## config.mk

```make
export PLATFORM = ihp-sg13g2
export DESIGN_NAME = gmii_tx_framer
export DESIGN_NICKNAME = d
export VERILOG_FILES = /design/src/rtl/gmii_tx_framer.sv
export SDC_FILE = /design/constraint.sdc
export NUM_CORES = 1
export LEC_CHECK = 0
export ABC_AREA = 0
export BUFFER_PORTS_ARGS = -buffer_cell sg13g2_buf_2
export CORE_MARGIN = 22
export CORE_UTILIZATION = 56
export CTS_BUF_LIST = sg13g2_buf_2
export CTS_CLUSTER_DIAMETER = 200
export CTS_CLUSTER_SIZE = 7
export DETAILED_ROUTE_END_ITERATION = 7
export PLACE_DENSITY_LB_ADDON = 0.15
export SLEW_MARGIN = 25
export SYNTH_ARGS = -nofsm -noshare
export SYNTH_HDL_FRONTEND = slang
export SYNTH_SLANG_ARGS = --single-unit
export TNS_END_PERCENT = 100
```

## constraint.sdc

```tcl
create_clock -name clk_125 -period 1.6 [get_ports clk_125]
set_input_delay 0.24 -clock clk_125 [delete_from_list [all_inputs] [get_ports clk_125]]
set_output_delay 0.24 -clock clk_125 [all_outputs]
set_load 0.03 [all_outputs]
```

## src/rtl/gmii_tx_framer.sv

```systemverilog
// GMII transmit framer: wraps a valid/ready/last byte stream in preamble, SFD,
// zero padding and CRC-32 FCS, then enforces the inter-frame gap.
module gmii_tx_framer #(
    parameter int unsigned MIN_PAYLOAD = 60,
    parameter int unsigned IFG_BYTES   = 12
) (
    input  logic        clk_125,
    input  logic        reset,
    input  logic [7:0]  in_data,
    input  logic        in_valid,
    input  logic        in_last,
    output logic        in_ready,
    output logic [7:0]  gmii_txd,
    output logic        gmii_tx_en,
    output logic        gmii_tx_er,
    output logic        busy,
    output logic [15:0] frame_count,
    output logic [15:0] underrun_count
);

    typedef enum logic [2:0] {
        S_IDLE, S_PRE, S_SFD, S_DATA, S_PAD, S_FCS, S_IFG, S_DROP
    } state_t;

    localparam logic [10:0] MIN_LEN  = 11'(MIN_PAYLOAD);
    localparam logic [7:0]  IFG_LAST = 8'(IFG_BYTES - 1);
    localparam logic [31:0] CRC_POLY = 32'hEDB88320;

    state_t      state_q, state_d;
    logic [7:0]  step_q, step_d;
    logic [10:0] len_q, len_d;
    logic [31:0] crc_q, crc_d;
    logic [7:0]  txd_q, txd_d;
    logic        tx_en_q, tx_en_d;
    logic        tx_er_q, tx_er_d;
    logic [15:0] frame_count_q, frame_count_d;
    logic [15:0] underrun_count_q, underrun_count_d;
    logic [10:0] len_inc;
    logic [31:0] fcs;

    function automatic logic [31:0] crc_byte(input logic [31:0] crc, input logic [7:0] data);
        logic [31:0] c;
        c = crc;
        for (int i = 0; i < 8; i++) begin
            c = (c[0] ^ data[i]) ? ((c >> 1) ^ CRC_POLY) : (c >> 1);
        end
        return c;
    endfunction

    // Outputs are computed from the current state and registered, so the wire
    // lags the state by one cycle (SFD is on the wire while the state is DATA).
    always_comb begin
        state_d          = state_q;
        step_d           = step_q;
        len_d            = len_q;
        crc_d            = crc_q;
        txd_d            = 8'h00;
        tx_en_d          = 1'b0;
        tx_er_d          = 1'b0;
        frame_count_d    = frame_count_q;
        underrun_count_d = underrun_count_q;
        len_inc          = (len_q == 11'h7FF) ? len_q : len_q + 11'd1;
        fcs              = ~crc_q;

        case (state_q)
            S_IDLE: begin
                step_d = 8'd0;
                if (in_valid) state_d = S_PRE;
            end
            S_PRE: begin
                txd_d   = 8'h55;
                tx_en_d = 1'b1;
                if (step_q == 8'd6) begin
                    step_d  = 8'd0;
                    state_d = S_SFD;
                end else begin
                    step_d = step_q + 8'd1;
                end
            end
            S_SFD: begin
                txd_d   = 8'hD5;
                tx_en_d = 1'b1;
                crc_d   = 32'hFFFFFFFF;
                len_d   = 11'd0;
                state_d = S_DATA;
            end
            S_DATA: begin
                tx_en_d = 1'b1;
                if (in_valid) begin
                    txd_d = in_data;
                    crc_d = crc_byte(crc_q, in_data);
                    len_d = len_inc;
                    if (in_last) begin
                        step_d  = 8'd0;
                        state_d = (len_inc < MIN_LEN) ? S_PAD : S_FCS;
                    end
                end else begin
                    tx_er_d          = 1'b1;
                    underrun_count_d = underrun_count_q + 16'd1;
                    state_d          = S_DROP;
                end
            end
            S_PAD: begin
                tx_en_d = 1'b1;
                crc_d   = crc_byte(crc_q, 8'h00);
                len_d   = len_inc;
                if (len_inc >= MIN_LEN) begin
                    step_d  = 8'd0;
                    state_d = S_FCS;
                end
            end
            S_FCS: begin
                tx_en_d = 1'b1;
                txd_d   = fcs[{step_q[1:0], 3'b000} +: 8];
                if (step_q == 8'd3) begin
                    frame_count_d = frame_count_q + 16'd1;
                    step_d        = 8'd0;
                    state_d       = S_IFG;
                end else begin
                    step_d = step_q + 8'd1;
                end
            end
            S_IFG: begin
                // Jump straight to PRE when data is waiting so the gap stays exact.
                if (step_q == IFG_LAST) begin
                    step_d  = 8'd0;
                    state_d = in_valid ? S_PRE : S_IDLE;
                end else begin
                    step_d = step_q + 8'd1;
                end
            end
            S_DROP: begin
                if (in_valid && in_last) begin
                    step_d  = 8'd0;
                    state_d = S_IFG;
                end
            end
            default: state_d = S_IDLE;
        endcase
    end

    always_ff @(posedge clk_125) begin
        if (reset) begin
            state_q          <= S_IDLE;
            step_q           <= 8'd0;
            len_q            <= 11'd0;
            crc_q            <= 32'hFFFFFFFF;
            txd_q            <= 8'h00;
            tx_en_q          <= 1'b0;
            tx_er_q          <= 1'b0;
            frame_count_q    <= 16'd0;
            underrun_count_q <= 16'd0;
        end else begin
            state_q          <= state_d;
            step_q           <= step_d;
            len_q            <= len_d;
            crc_q            <= crc_d;
            txd_q            <= txd_d;
            tx_en_q          <= tx_en_d;
            tx_er_q          <= tx_er_d;
            frame_count_q    <= frame_count_d;
            underrun_count_q <= underrun_count_d;
        end
    end

    assign in_ready       = (state_q == S_DATA) || (state_q == S_DROP);
    assign busy           = (state_q != S_IDLE);
    assign gmii_txd       = txd_q;
    assign gmii_tx_en     = tx_en_q;
    assign gmii_tx_er     = tx_er_q;
    assign frame_count    = frame_count_q;
    assign underrun_count = underrun_count_q;

endmodule

```

# --- Word level (Yosys, flattened, before mapping) ---
# Index checks and enable logic that the tools add are counted.
classes:
  n_addsub: 4
  multipliers: 0
  div_mod_pow: 0
  magnitude_cmp: 2
  eq_ne: 20
  shifts: 1
  n_mux: 44
  bitwise_logic: 26
  reduce_logical: 13
op_table:
  columns: ["operator", "count"]
  rows:
  - ["$mux W32", 17]
  - ["$not A13 Y14", 15]
  - ["$pmux W32 S3", 1]
  - ["$mux W8", 8]
  - ["$pmux W8 S7", 1]
  - ["$pmux W11 S3", 1]
  - ["$add A16 B1 Y16 const B", 2]
  - ["$not A32 Y32", 1]
  - ["$pmux W8 S4", 1]
  - ["$shiftx A32 B6 Y8", 1]
  - ["$mux W3", 8]
  - ["$pmux W3 S8", 1]
  - ["$mux W11", 2]
  - ["$ne A2 B2 Y1 const B", 8]
  - ["$eq A3 B3 Y1 const B", 4]
  - ["$add A11 B1 Y11 const B", 1]
  - ["$eq A11 B11 Y1 const B", 1]
  - ["$ge A11 B6 Y1 const B", 1]
  - ["$lt A11 B6 Y1 const B", 1]
  - ["$add A8 B1 Y8 const B", 1]
  - ["$eq A8 B2 Y1 const B", 1]
  - ["$eq A8 B3 Y1 const B", 1]
  - ["$eq A8 B4 Y1 const B", 1]
  - ["$xor A1 B1 Y1", 8]
  - ["15 further kinds", 23]
word_totals:
  ff_bits: 96
  latchBits: 0
  ramBits: 0
  rom_bits: 0
  inputBits: 12
  output_inout_bits: 44
  elab_cells: 119
  mem_count: 0

# --- Logic depth before layout (Yosys ltp) ---
# Gate-level depths: netlist of run 1.
depth:
  depth_word: 18
  ltp_mapped: 10
  depth_no_buf: 6

# --- Worst setup path before layout of run 1 ---
# OpenSTA, ideal clock, no wires.
synth_path:
  kind: "reg2reg"
  startpoint: "reg crc_q[1]"
  endpoint: "reg crc_q[19]"
  setup_ns: 0.127
  t_arrival_ns: 1.463
  required_ns: 1.473
  path_slack_ns: 0.010
  path_stages_with_launch: 8
  n_path_buf: 1
  period_less_slack_ns: 1.590
  cell_sequence: "dfrbpq_1 buf_16 xnor2_1 xnor2_1 xor2_1 xnor2_1 mux2_1 o21ai_1"
synth_via:
  elab_chain_cells: 12
  elab_cells_between_ends: 20
  cone_classes: "mux: 18; bitwise: 2"
synth_lines:
  columns: ["item", "line", "text"]
  rows:
  - ["from (decl)", "32", "logic [31:0] crc_q, crc_d;"]
  - ["from (signal assigned)", "157", "crc_q <= crc_d;"]
  - ["$mux W32", "45", "c = (c[0] ^ data[i]) ? ((c >> 1) ^ CRC_POLY) : (c >> 1);"]
  - ["$xor A1 B1 Y1", "45", null]
  - ["$mux W32 (6 in series)", "45", null]
  - ["$xor A1 B1 Y1", "45", null]
  - ["$mux W32", "45", null]
  - ["$mux W32", "89", "if (in_valid) begin"]
  - ["$pmux W32 S3 *", "65", "case (state_q)"]
# Every way passes the cells marked *; elsewhere a longest branch is shown, timed or not. The select of a mux whose other input is x is not followed.
# A chain may end at the register's enable or synchronous reset.

# --- Final worst setup path of run 1 ---
layout_path:
  startpoint: "reg crc_q[1]"
  endpoint: "reg crc_q[21]"
layout_via:
  elab_chain_cells: 15
  elab_cells_between_ends: 28
  cone_classes: "mux: 18; bitwise: 10"
layout_lines:
  columns: ["item", "line"]
  rows:
  - ["$mux W32", "45"]
  - ["$xor A1 B1 Y1", "45"]
  - ["$mux W32", "45"]
  - ["$not A13 Y14 (no source line)", null]
  - ["$mux W32 (2 in series)", "45"]
  - ["$not A13 Y14 (no source line)", null]
  - ["$mux W32", "45"]
  - ["$not A13 Y14 (no source line)", null]
  - ["$mux W32 (2 in series)", "45"]
  - ["$not A13 Y14 (no source line)", null]
  - ["$mux W32", "45"]
  - ["$mux W32", "89"]
  - ["$pmux W32 S3 *", "65"]
# Marks and branches as above.

==> metrics.txt, run 1 <==
outcome finished with violations; failing checks max-fanout violations; complex-gate fraction of the synthesized area between 10% and 20%; GRT Total Usage 9.24%; via count between 5000 and 6000; Reg2Reg Depth 7; Gate Count Post-Synth 760; clock group share of total power under 10%; worst skew pair latency about 360 ps; GR Util Metal4 less than 1%; Tmin final approximately 1500 ps; Slew Viols, Final 0; total CTS buffers 17; Post-DP HPWL about 20000 µm; slew margin rel. a little over 80%; Iter 0 DRT Violations between 400 and 500; worst vdd ir 5.18 mV; Die Width ~190 µm; Core Region around 0.021 mm²; DRC viols 0; critical path class reg -> reg; TritonCTS clock tree done; Tcrit/Tclk final 95.0%; P_int approximately 5.2 mW; vias per cell 6.12; logic gate share of total power a little over two fifths; CTS Sinks 96; Rows 38; Layout area overhead 12.9%; Initial Utilization a little under three fifths; maximum root-to-sink buffer count 2; top fanout value on the critical path 4; Highest Clock Rate 658 MHz; final net count about 980; first-pass GRT wire length a little under 40000 µm; hold buffers post-CTS 0; Reg power frac roughly 47%; post-synthesis sequential area ratio between 30% and 40%; Ports 56; Switching Power between 2 and 3 mW; worst-margin pin slew roughly 470 ps; finished layout cell area around 0.013 mm²; Tap Count 0; Leakage roughly 530 nW; placer congestion estimate around 0.55; PD cells slightly below 600 mW/mm²; pins over their fanout limit 1; gr ovfl total 0; Simple-Gate Fraction of Synth Area between 10% and 20%; largest net degree at the start of global routing 17; Max-cap violations 0; worst path bufs/invs 1; worst hold slack 123 ps; Filler cells roughly 1100; critical path depth 7; unrepaired setup endpoints after global routing true; Hold Fails Final Rpt 0; ant diodes 0; worst min path class in -> reg; layer with the highest usage Metal2; total die area about 0.036 mm²; xor-xnor portion of the synthesized cell area 19.0%; Metal2 usage 24.5%; post-synthesis mux area share around 3.3%; PortBufs 55; CTS H-Tree Depth 4; Metal3 routed WL between 10000 and 15000 µm; final clock skew 22.4 ps; crit path cell chain xnor2_1, xnor2_1, buf_1, xnor2_1, xnor2_1, a221oi_1, nand2b_1; slowest CP cell dfrbpq_1; CP peak stage delay roughly 270 ps; Final setup viols 0; Mean Syn Cell Area 15.6 µm²; setup ws final between 70 and 80 ps; Metal2 wire length ~13000 µm; post-place instance area 0.0132 mm²; wire per inst around 26 µm; Post-Synthesis Cell Area ~0.012 mm²; pre-CTS WS 23.5 ps; non-filler cells, final 962; TritonRoute pass-1 iters 5; dpl cells 942; root buf cell buf_2; Switching Fraction 33.1%; layout cell share with drive strength beyond 1 9.56%; GR Layer Usage Metal3 a little over an eighth; Worst EP required about 1800 ps; FF+latch count, synth 96; Metal4 Wirelength between 1500 and 2000 µm; Yosys cell types 33; Routed WL between 20000 and 25000 µm; Final ANT Viol Nets 0; Setup TNS 0 ps; initial antenna violation count 0; Yosys warnings 1; CTS clk-pin slew, worst paths about 90 ps; Die Y about 190 µm; Top Family by Delay on Critical Path XOR/XNOR gates; CP Launch Type register; main combinational cell family by area after synthesis simple AND/OR/NAND/NOR gates; most frequent CP cell xnor2_1; Worst Setup End Kind register; vias in the first global route between 5000 and 6000; FF-to-FF setup slack 80 ps; worst endpoint data arrival time 1760 ps; cell depth of the worst hold path 3
worst min-delay path: stages:
cell,delay [ps]
buf_2,100
a21oi_1,40
nor2b_1,70
repair_timing:
action / CTS / global route
setup buffers: 0 / 3
setup endpoints to repair: 0 / 36
gates resized for setup: 0 / 10
state kept, by name, summed over array words and instances (netlist names):
signal,flops
gmii_txd,8
frame_count,16
step_q,8
crc_q,32
len_q,11
gmii_tx_en,1
state_q,3
gmii_tx_er,1
underrun_count,16
cell usage in the layout, fill, tap and decap left out, types with 18 or more instances in the layout:
cell type	count
o21ai_1	35
buf_2	81
a21oi_1	66
nand2_1	44
xor2_1	43
nor3_1	21
xnor2_1	113
dfrbpq_1	95
nand3_1	21
buf_1	93
a221oi_1	20
nor2_1	81
inv_1	18
tiehi	96
synthesized netlist by cell type, drive strengths merged:
library cell	count	area, µm²
dlygate4sd2	1	14.5
nand3	21	191
nor3	22	200
nor2b	12	109
dfrbpq	96	4700
a22oi	11	119
nor4	10	109
nand2b	17	154
nand3b	6	76.2
mux4	8	305
nand4	7	76.2
xor2	43	624
tiehi	1	7.26
mux2	5	90.7
or3	5	63.5
a21o	9	114
buf	69	657
o21ai	35	318
and3	3	38.1
and2	17	154
and4	7	102
a21oi	66	599
inv	18	98.0
a221oi	20	290
nor2	81	588
nand2	45	327
xnor2	113	1640
or4	3	43.5
or2	9	81.6
per-layer routing:
layer,vias to the layer above,part of all wire [%]
Metal1,2957,-
Metal2,2682,53
Metal3,241,41
Metal4,9,6.2
Metal5,-,0.24
cell type report:
class	instances	area [µm²]	share of cell area, %
clock buffer	17	154	1.15
sequential	96	4700	35.0
multi-input combinational	575	6470	48.2
inverter	18	98.0	0.730
timing repair buffer	160	1310	9.74
tie	96	697	5.19
worst paths after layout:
path,startpoint,endpoint
setup / recovery,crc_q[1],crc_q[21]
hold / removal,reset,state_q[0]
setup reg to reg,crc_q[1],crc_q[21]
hold reg to reg,len_q[8],len_q[8]
metrics by stage:
step,total power [mW],utilization [%]
4_1_cts,7.75,63.8
6_report,7.79,64.3
2_1_floorplan,6.29,-
3_3_place_gp,6.98,63.1
3_5_place_dp,7.05,63.1
5_1_grt,8.18,64.3
power by group through the flow:
stage / Sequential, mW / Clock [mW] / Combinational (mW)
floorplan: 3.67 / 0 / 2.62
global placement: 3.71 / 0 / 3.27
detailed placement: 3.71 / 0 / 3.34
CTS: 3.64 / 0.755 / 3.35
global route: 3.66 / 0.829 / 3.69
finish: 3.65 / 0.719 / 3.42
kinds of logic (layout without fill, tap and decap cells):
logic type / count (synthesis) / count (layout)
simple gates: 265 / 265
xor+xnor: 156 / 156
compound gates: 141 / 141
flops: 96 / 96
buf+inv: 88 / 195
mux: 13 / 13
other cells: 1 / 96
(Power assumes the default switching activity.)
==> run 2, diff against run 1 <==
--- a/config.mk
+++ b/config.mk
@@ -6,10 +6,11 @@
 export NUM_CORES = 1
 export LEC_CHECK = 0
 export ABC_AREA = 0
+export ABC_CLOCK_PERIOD_IN_PS = 1600
 export BUFFER_PORTS_ARGS = -buffer_cell sg13g2_buf_2
 export CORE_MARGIN = 22
-export CORE_UTILIZATION = 56
-export CTS_BUF_LIST = sg13g2_buf_2
+export CORE_UTILIZATION = 35
+export CTS_BUF_LIST = sg13g2_buf_8
 export CTS_CLUSTER_DIAMETER = 200
 export CTS_CLUSTER_SIZE = 7
 export DETAILED_ROUTE_END_ITERATION = 7
==> run 2 against run 1 <==
The flow still finishes with violations (max-fanout violations). Cell area is 2.0% higher. Setup slack improved by 64 ps. Sequential share of layout area shrank 0.70 points. Via count shrank 5.5%.
==> metrics.txt, run 2 (same netlist as run 1, synthesis figures left out) <==
outcome finished with violations; failing checks max-fanout violations; max reg flops 32; Tmin final 1460 ps; Reg power frac 43.1%; Die Width between 200 and 250 µm; top fanout value on the critical path 7; Post-DP HPWL 20300 µm; layout cell share with drive strength beyond 1 9.51%; Slew Viols, Final 0; most common cell after layout, fill and taps aside xnor2_1; Setup TNS 0 ps; pre-CTS WS 36.7 ps; maximum root-to-sink buffer count 2; CTS clk-pin slew, worst paths roughly 30 ps; Worst Setup End Kind register; worst-margin pin slew ~360 ps; final clock skew around 12 ps; setup ws final between 100 and 150 ps; critical path class reg -> reg; PortBufs between 50 and 60; Reg2Reg Depth 8; Highest Clock Rate ~700 MHz; worst setup path start state_q[0]; Ports between 50 and 60; total CTS buffers 17; worst endpoint data arrival time roughly 1600 ps; first-pass GRT wire length 39000 µm; Initial Utilization about 36%; Core Region 0.0334 mm²; Tap Count 0; pins over their fanout limit 1; Switching Power 2.70 mW; Hold Fails Final Rpt 0; Hold Path End step_q[7]; most frequent cells in the layout xnor2_1 (113), dfrbpq_1 (96), tiehi (96), buf_1 (93), nor2_1 (81); PD cells about 630 mW/mm²; Finished Core Util 41.1%; Critical R2R Launch state_q[0]; Tcrit/Tclk final 91.0%; slew margin rel. 85.6%; hold buffers post-CTS 0; CTS Sinks 96; placer congestion estimate between 0.4 and 0.5; CP Launch Type register; Rows 48; final net count approximately 1000; Switching Fraction 31.6%; unrepaired setup endpoints after global routing false; Iter 0 DRT Violations roughly 260; GRT Total Usage under 10%; root buf cell buf_8; via count 5567; TritonRoute pass-1 iters 4; Max-cap violations 0; largest net degree at the start of global routing 17; worst skew pair latency between 200 and 250 ps; worst min path class in -> reg; Routed WL 25800 µm; Worst EP required around 1700 ps; Final ANT Viol Nets 0; clock group share of total power 16.3%; Die Y about 230 µm; TritonCTS clock tree done; Final setup viols 0; vias per cell ~5.8; Layout area overhead 15.2%; terminus of the critical flop-to-flop path frame_count[10]; total die area about 0.052 mm²; cell depth of the worst hold path 2; FF-to-FF setup slack about 140 ps; wire per inst between 20 and 30 µm; initial antenna violation count 0; CTS H-Tree Depth 4; DRC viols 0; gr ovfl total 0; worst hold start reset; vias in the first global route 5673; Leakage ~1300 nW; Filler cells roughly 2100; logic gate share of total power approximately two fifths; worst vdd ir between 10 and 15 mV; ant diodes 0; P_int roughly 5.9 mW; Top reg by flops crc_q
-- run 2: layout make-up --
cell class / count / area (µm²) / share of cell area (%)
multi-input cells: 575 / 6440 / 47.0
repair buffers: 165 / 1360 / 9.95
inverters: 18 / 98.0 / 0.715
clock buffers: 17 / 401 / 2.93
tie cells: 96 / 697 / 5.09
flip-flops and latches: 96 / 4700 / 34.3
-- run 2: timing repair --
item,CTS,global route
gates resized for setup,0,7
endpoints found under the hold margin,0,0
setup buffers,0,0
endpoints found under the setup margin,0,19
-- run 2: worst max-delay path by stage --
stage,depth (start not counted),end
4_1_cts,8,crc_q[13]
3_5_place_dp,8,crc_q[13]
5_1_grt,7,crc_q[25]
2_1_floorplan,7,crc_q[19]
6_report,8,frame_count[10]
3_3_place_gp,8,crc_q[13]
-- run 2: per-stage QoR --
stage	total power [mW]	cell area (µm²)	hold WS (ps)	std cells
6_report	8.57	13700	192	967
5_1_grt	9.03	13700	170	967
4_1_cts	8.61	13700	168	967
3_5_place_dp	7.17	13300	296	950
3_3_place_gp	7.20	13300	296	950
2_1_floorplan	6.29	12600	271	855
-- run 2: critical path, cell delays in order, from the launching register on --
cell      delay, ps
dfrbpq_1        230
buf_1           120
nand3b_1        160
nor4_1          190
buf_1           140
nand3_1         130
nor4_1          210
xnor2_1         130
nor2_1           40
-- run 2: power groups by stage --
stage | Combinational, mW | Sequential [mW] | Clock, mW
2_1_floorplan | 2.62 | 3.67 | 0
3_3_place_gp | 3.47 | 3.73 | 0
3_5_place_dp | 3.45 | 3.72 | 0
4_1_cts | 3.47 | 3.69 | 1.45
5_1_grt | 3.79 | 3.72 | 1.52
6_report | 3.49 | 3.69 | 1.39
-- run 2: layer usage --
metal	track usage [%]	routed length (µm)	vias to the layer above
Metal3	11.0	12200	91
Metal5	0	0	-
Metal1	-	-	2967
Metal4	0	651	0
Metal2	16.1	13000	2509
==> run 3, diff against run 2 <==
--- a/config.mk
+++ b/config.mk
@@ -14,7 +14,7 @@
 export CTS_CLUSTER_DIAMETER = 200
 export CTS_CLUSTER_SIZE = 7
 export DETAILED_ROUTE_END_ITERATION = 7
-export PLACE_DENSITY_LB_ADDON = 0.15
+export PLACE_DENSITY = 0.65
 export SLEW_MARGIN = 25
 export SYNTH_ARGS = -nofsm -noshare
 export SYNTH_HDL_FRONTEND = slang
==> run 3 against run 2 <==
The flow still finishes with violations (max-fanout violations). Setup slack got worse by 44 ps. Largest cell class unchanged. Highest routed layer unchanged. Wire length is 3.0% lower. Register-to-register slack worse by 40 ps. Utilization shrank 0.21 points. Hold slack better by 47 ps.
==> metrics.txt, run 3 (same netlist as run 1, synthesis figures left out) <==
Initial Utilization 35.7%; vias in the first global route between 5000 and 6000; crit path cell chain buf_1, nand3b_1, nor4_1, nand4_1, buf_2, nor3_1, xnor2_1, nor2_1; terminus of the critical flop-to-flop path frame_count[15]; Post-DP HPWL 19500 µm; setup ws final 99.5 ps; slew margin rel. a little under nine tenths; PD cells between 600 and 700 mW/mm²; Top reg by flops crc_q; Final setup viols 0; Tcrit/Tclk final 93.8%; placer congestion estimate 0.513; via count between 5000 and 6000; non-filler cells, final about 960; Layout area overhead 14.6%; worst path bufs/invs 2; cell depth of the worst hold path 3; Die Y ~230 µm; total die area roughly 0.052 mm²; pins over their fanout limit 1; Sequential Area roughly 0.0047 mm²; Rows between 40 and 50; Reg2Reg Depth 8; Critical R2R Launch state_q[1]; CTS clk-pin slew, worst paths approximately 30 ps; Worst EP required 1710 ps; FF-to-FF setup slack around 99 ps; layout cell share with drive strength beyond 1 under 10%; Tmin final between 1500 and 2000 ps; ant diodes 0; Slew Viols, Final 0; gr ovfl total 0; CP Launch Type register; worst hold start in_data[1]; Routed WL approximately 25000 µm; Leakage about 1300 nW; worst min path class in -> reg; Metal3 routed WL between 10000 and 15000 µm; first-pass GRT wire length 38400 µm; Die Width roughly 230 µm; root buf cell buf_8; unrepaired setup endpoints after global routing true; max reg flops 32; Hold Path End gmii_txd[1]; dpl cells just over 900; worst vdd ir ~12 mV; CTS Sinks between 90 and 100; Multi-input gate area between 0.006 and 0.007 mm²; Metal2 wire length ~13000 µm; initial antenna violation count 0; highest routed metal layer Metal4; total CTS buffers 17; PortBufs 55; post-place instance area ~0.013 mm²; top fanout value on the critical path 6; Metal4 Wirelength between 800 and 900 µm; Worst Setup End Kind register; failing checks max-fanout violations; Max-cap violations 0; GRT Total Usage ~6.4%; largest net degree at the start of global routing 17; Ports 56; maximum root-to-sink buffer count 2; most common cell after layout, fill and taps aside xnor2_1; worst endpoint data arrival time 1610 ps; worst-margin pin slew approximately 370 ps; Core Region 0.0334 mm²; Top Family by Delay on Critical Path simple AND/OR/NAND/NOR gates; Tap Count 0; final net count slightly below 1000; critical path class reg -> reg; critical path depth 8; CTS H-Tree Depth 4; wire per inst between 20 and 30 µm; Iter 0 DRT Violations 249; vias per cell ~5.9; slowest CP cell nor4_1; pre-CTS WS 37.7 ps; finished layout cell area between 0.01 and 0.015 mm²; final clock skew 9.53 ps; Final ANT Viol Nets 0; Highest Clock Rate approximately 670 MHz; CP peak stage delay 270 ps; most frequent cells in the layout xnor2_1 (113), dfrbpq_1 (96), tiehi (96), buf_1 (85), nor2_1 (81); TritonRoute pass-1 iters 5; outcome finished with violations; Filler cells between 2000 and 2500; worst skew pair latency ~230 ps; Hold Fails Final Rpt 0; Finished Core Util 40.9%; TritonCTS clock tree done; DRC viols 0
[run 3: cell type report]
cell class	count	share of cell area (%)
multi-input cells	575	47.2
flip-flops and latches	96	34.5
repair buffers	156	9.51
tie cells	96	5.11
clock buffers	17	2.94
inverters	18	0.719
[run 3: repair_timing]
| item | in CTS | in global routing |
|---|---|---|
| gates resized for setup | 0 | 6 |
| endpoints found under the setup margin | 0 | 24 |
| setup buffers | 0 | 6 |
| hold buffers | 0 | 0 |
[run 3: worst register-to-register path, stage by stage, from the launching register on]
cell	delay (ps)
dfrbpq_1	220
buf_1	130
nand3b_1	180
nor4_1	270
nand4_1	180
buf_2	130
nor3_1	110
xnor2_1	110
nor2_1	40
[run 3: stage by stage]
step           total power, mW  setup TNS, ps  hold slack [ps]
6_report                  8.57              0              239
5_1_grt                   9.01          -8.32              222
4_1_cts                   8.54              0              213
3_5_place_dp              7.11              0              296
3_3_place_gp              7.08              0              286
2_1_floorplan             6.29              0              271
[run 3: power by group]
group	switching [mW]	internal, mW
registers	0.197	3.51
clock network	0.613	0.774
logic	1.90	1.57
[run 3: layer usage]
layer / up-vias / global-route usage (%)
Metal2: 2536 / 15.7
Metal1: 2951 / -
Metal5: - / 0
Metal4: 0 / 0.119
Metal3: 130 / 10.4
[run 3: worst max-delay path by stage]
stage | start | to
2_1_floorplan | crc_q[1] | crc_q[19]
3_3_place_gp | in_data[6] | crc_q[25]
3_5_place_dp | in_data[6] | crc_q[25]
4_1_cts | step_q[5] | frame_count[15]
5_1_grt | state_q[1] | frame_count[15]
6_report | state_q[1] | frame_count[15]
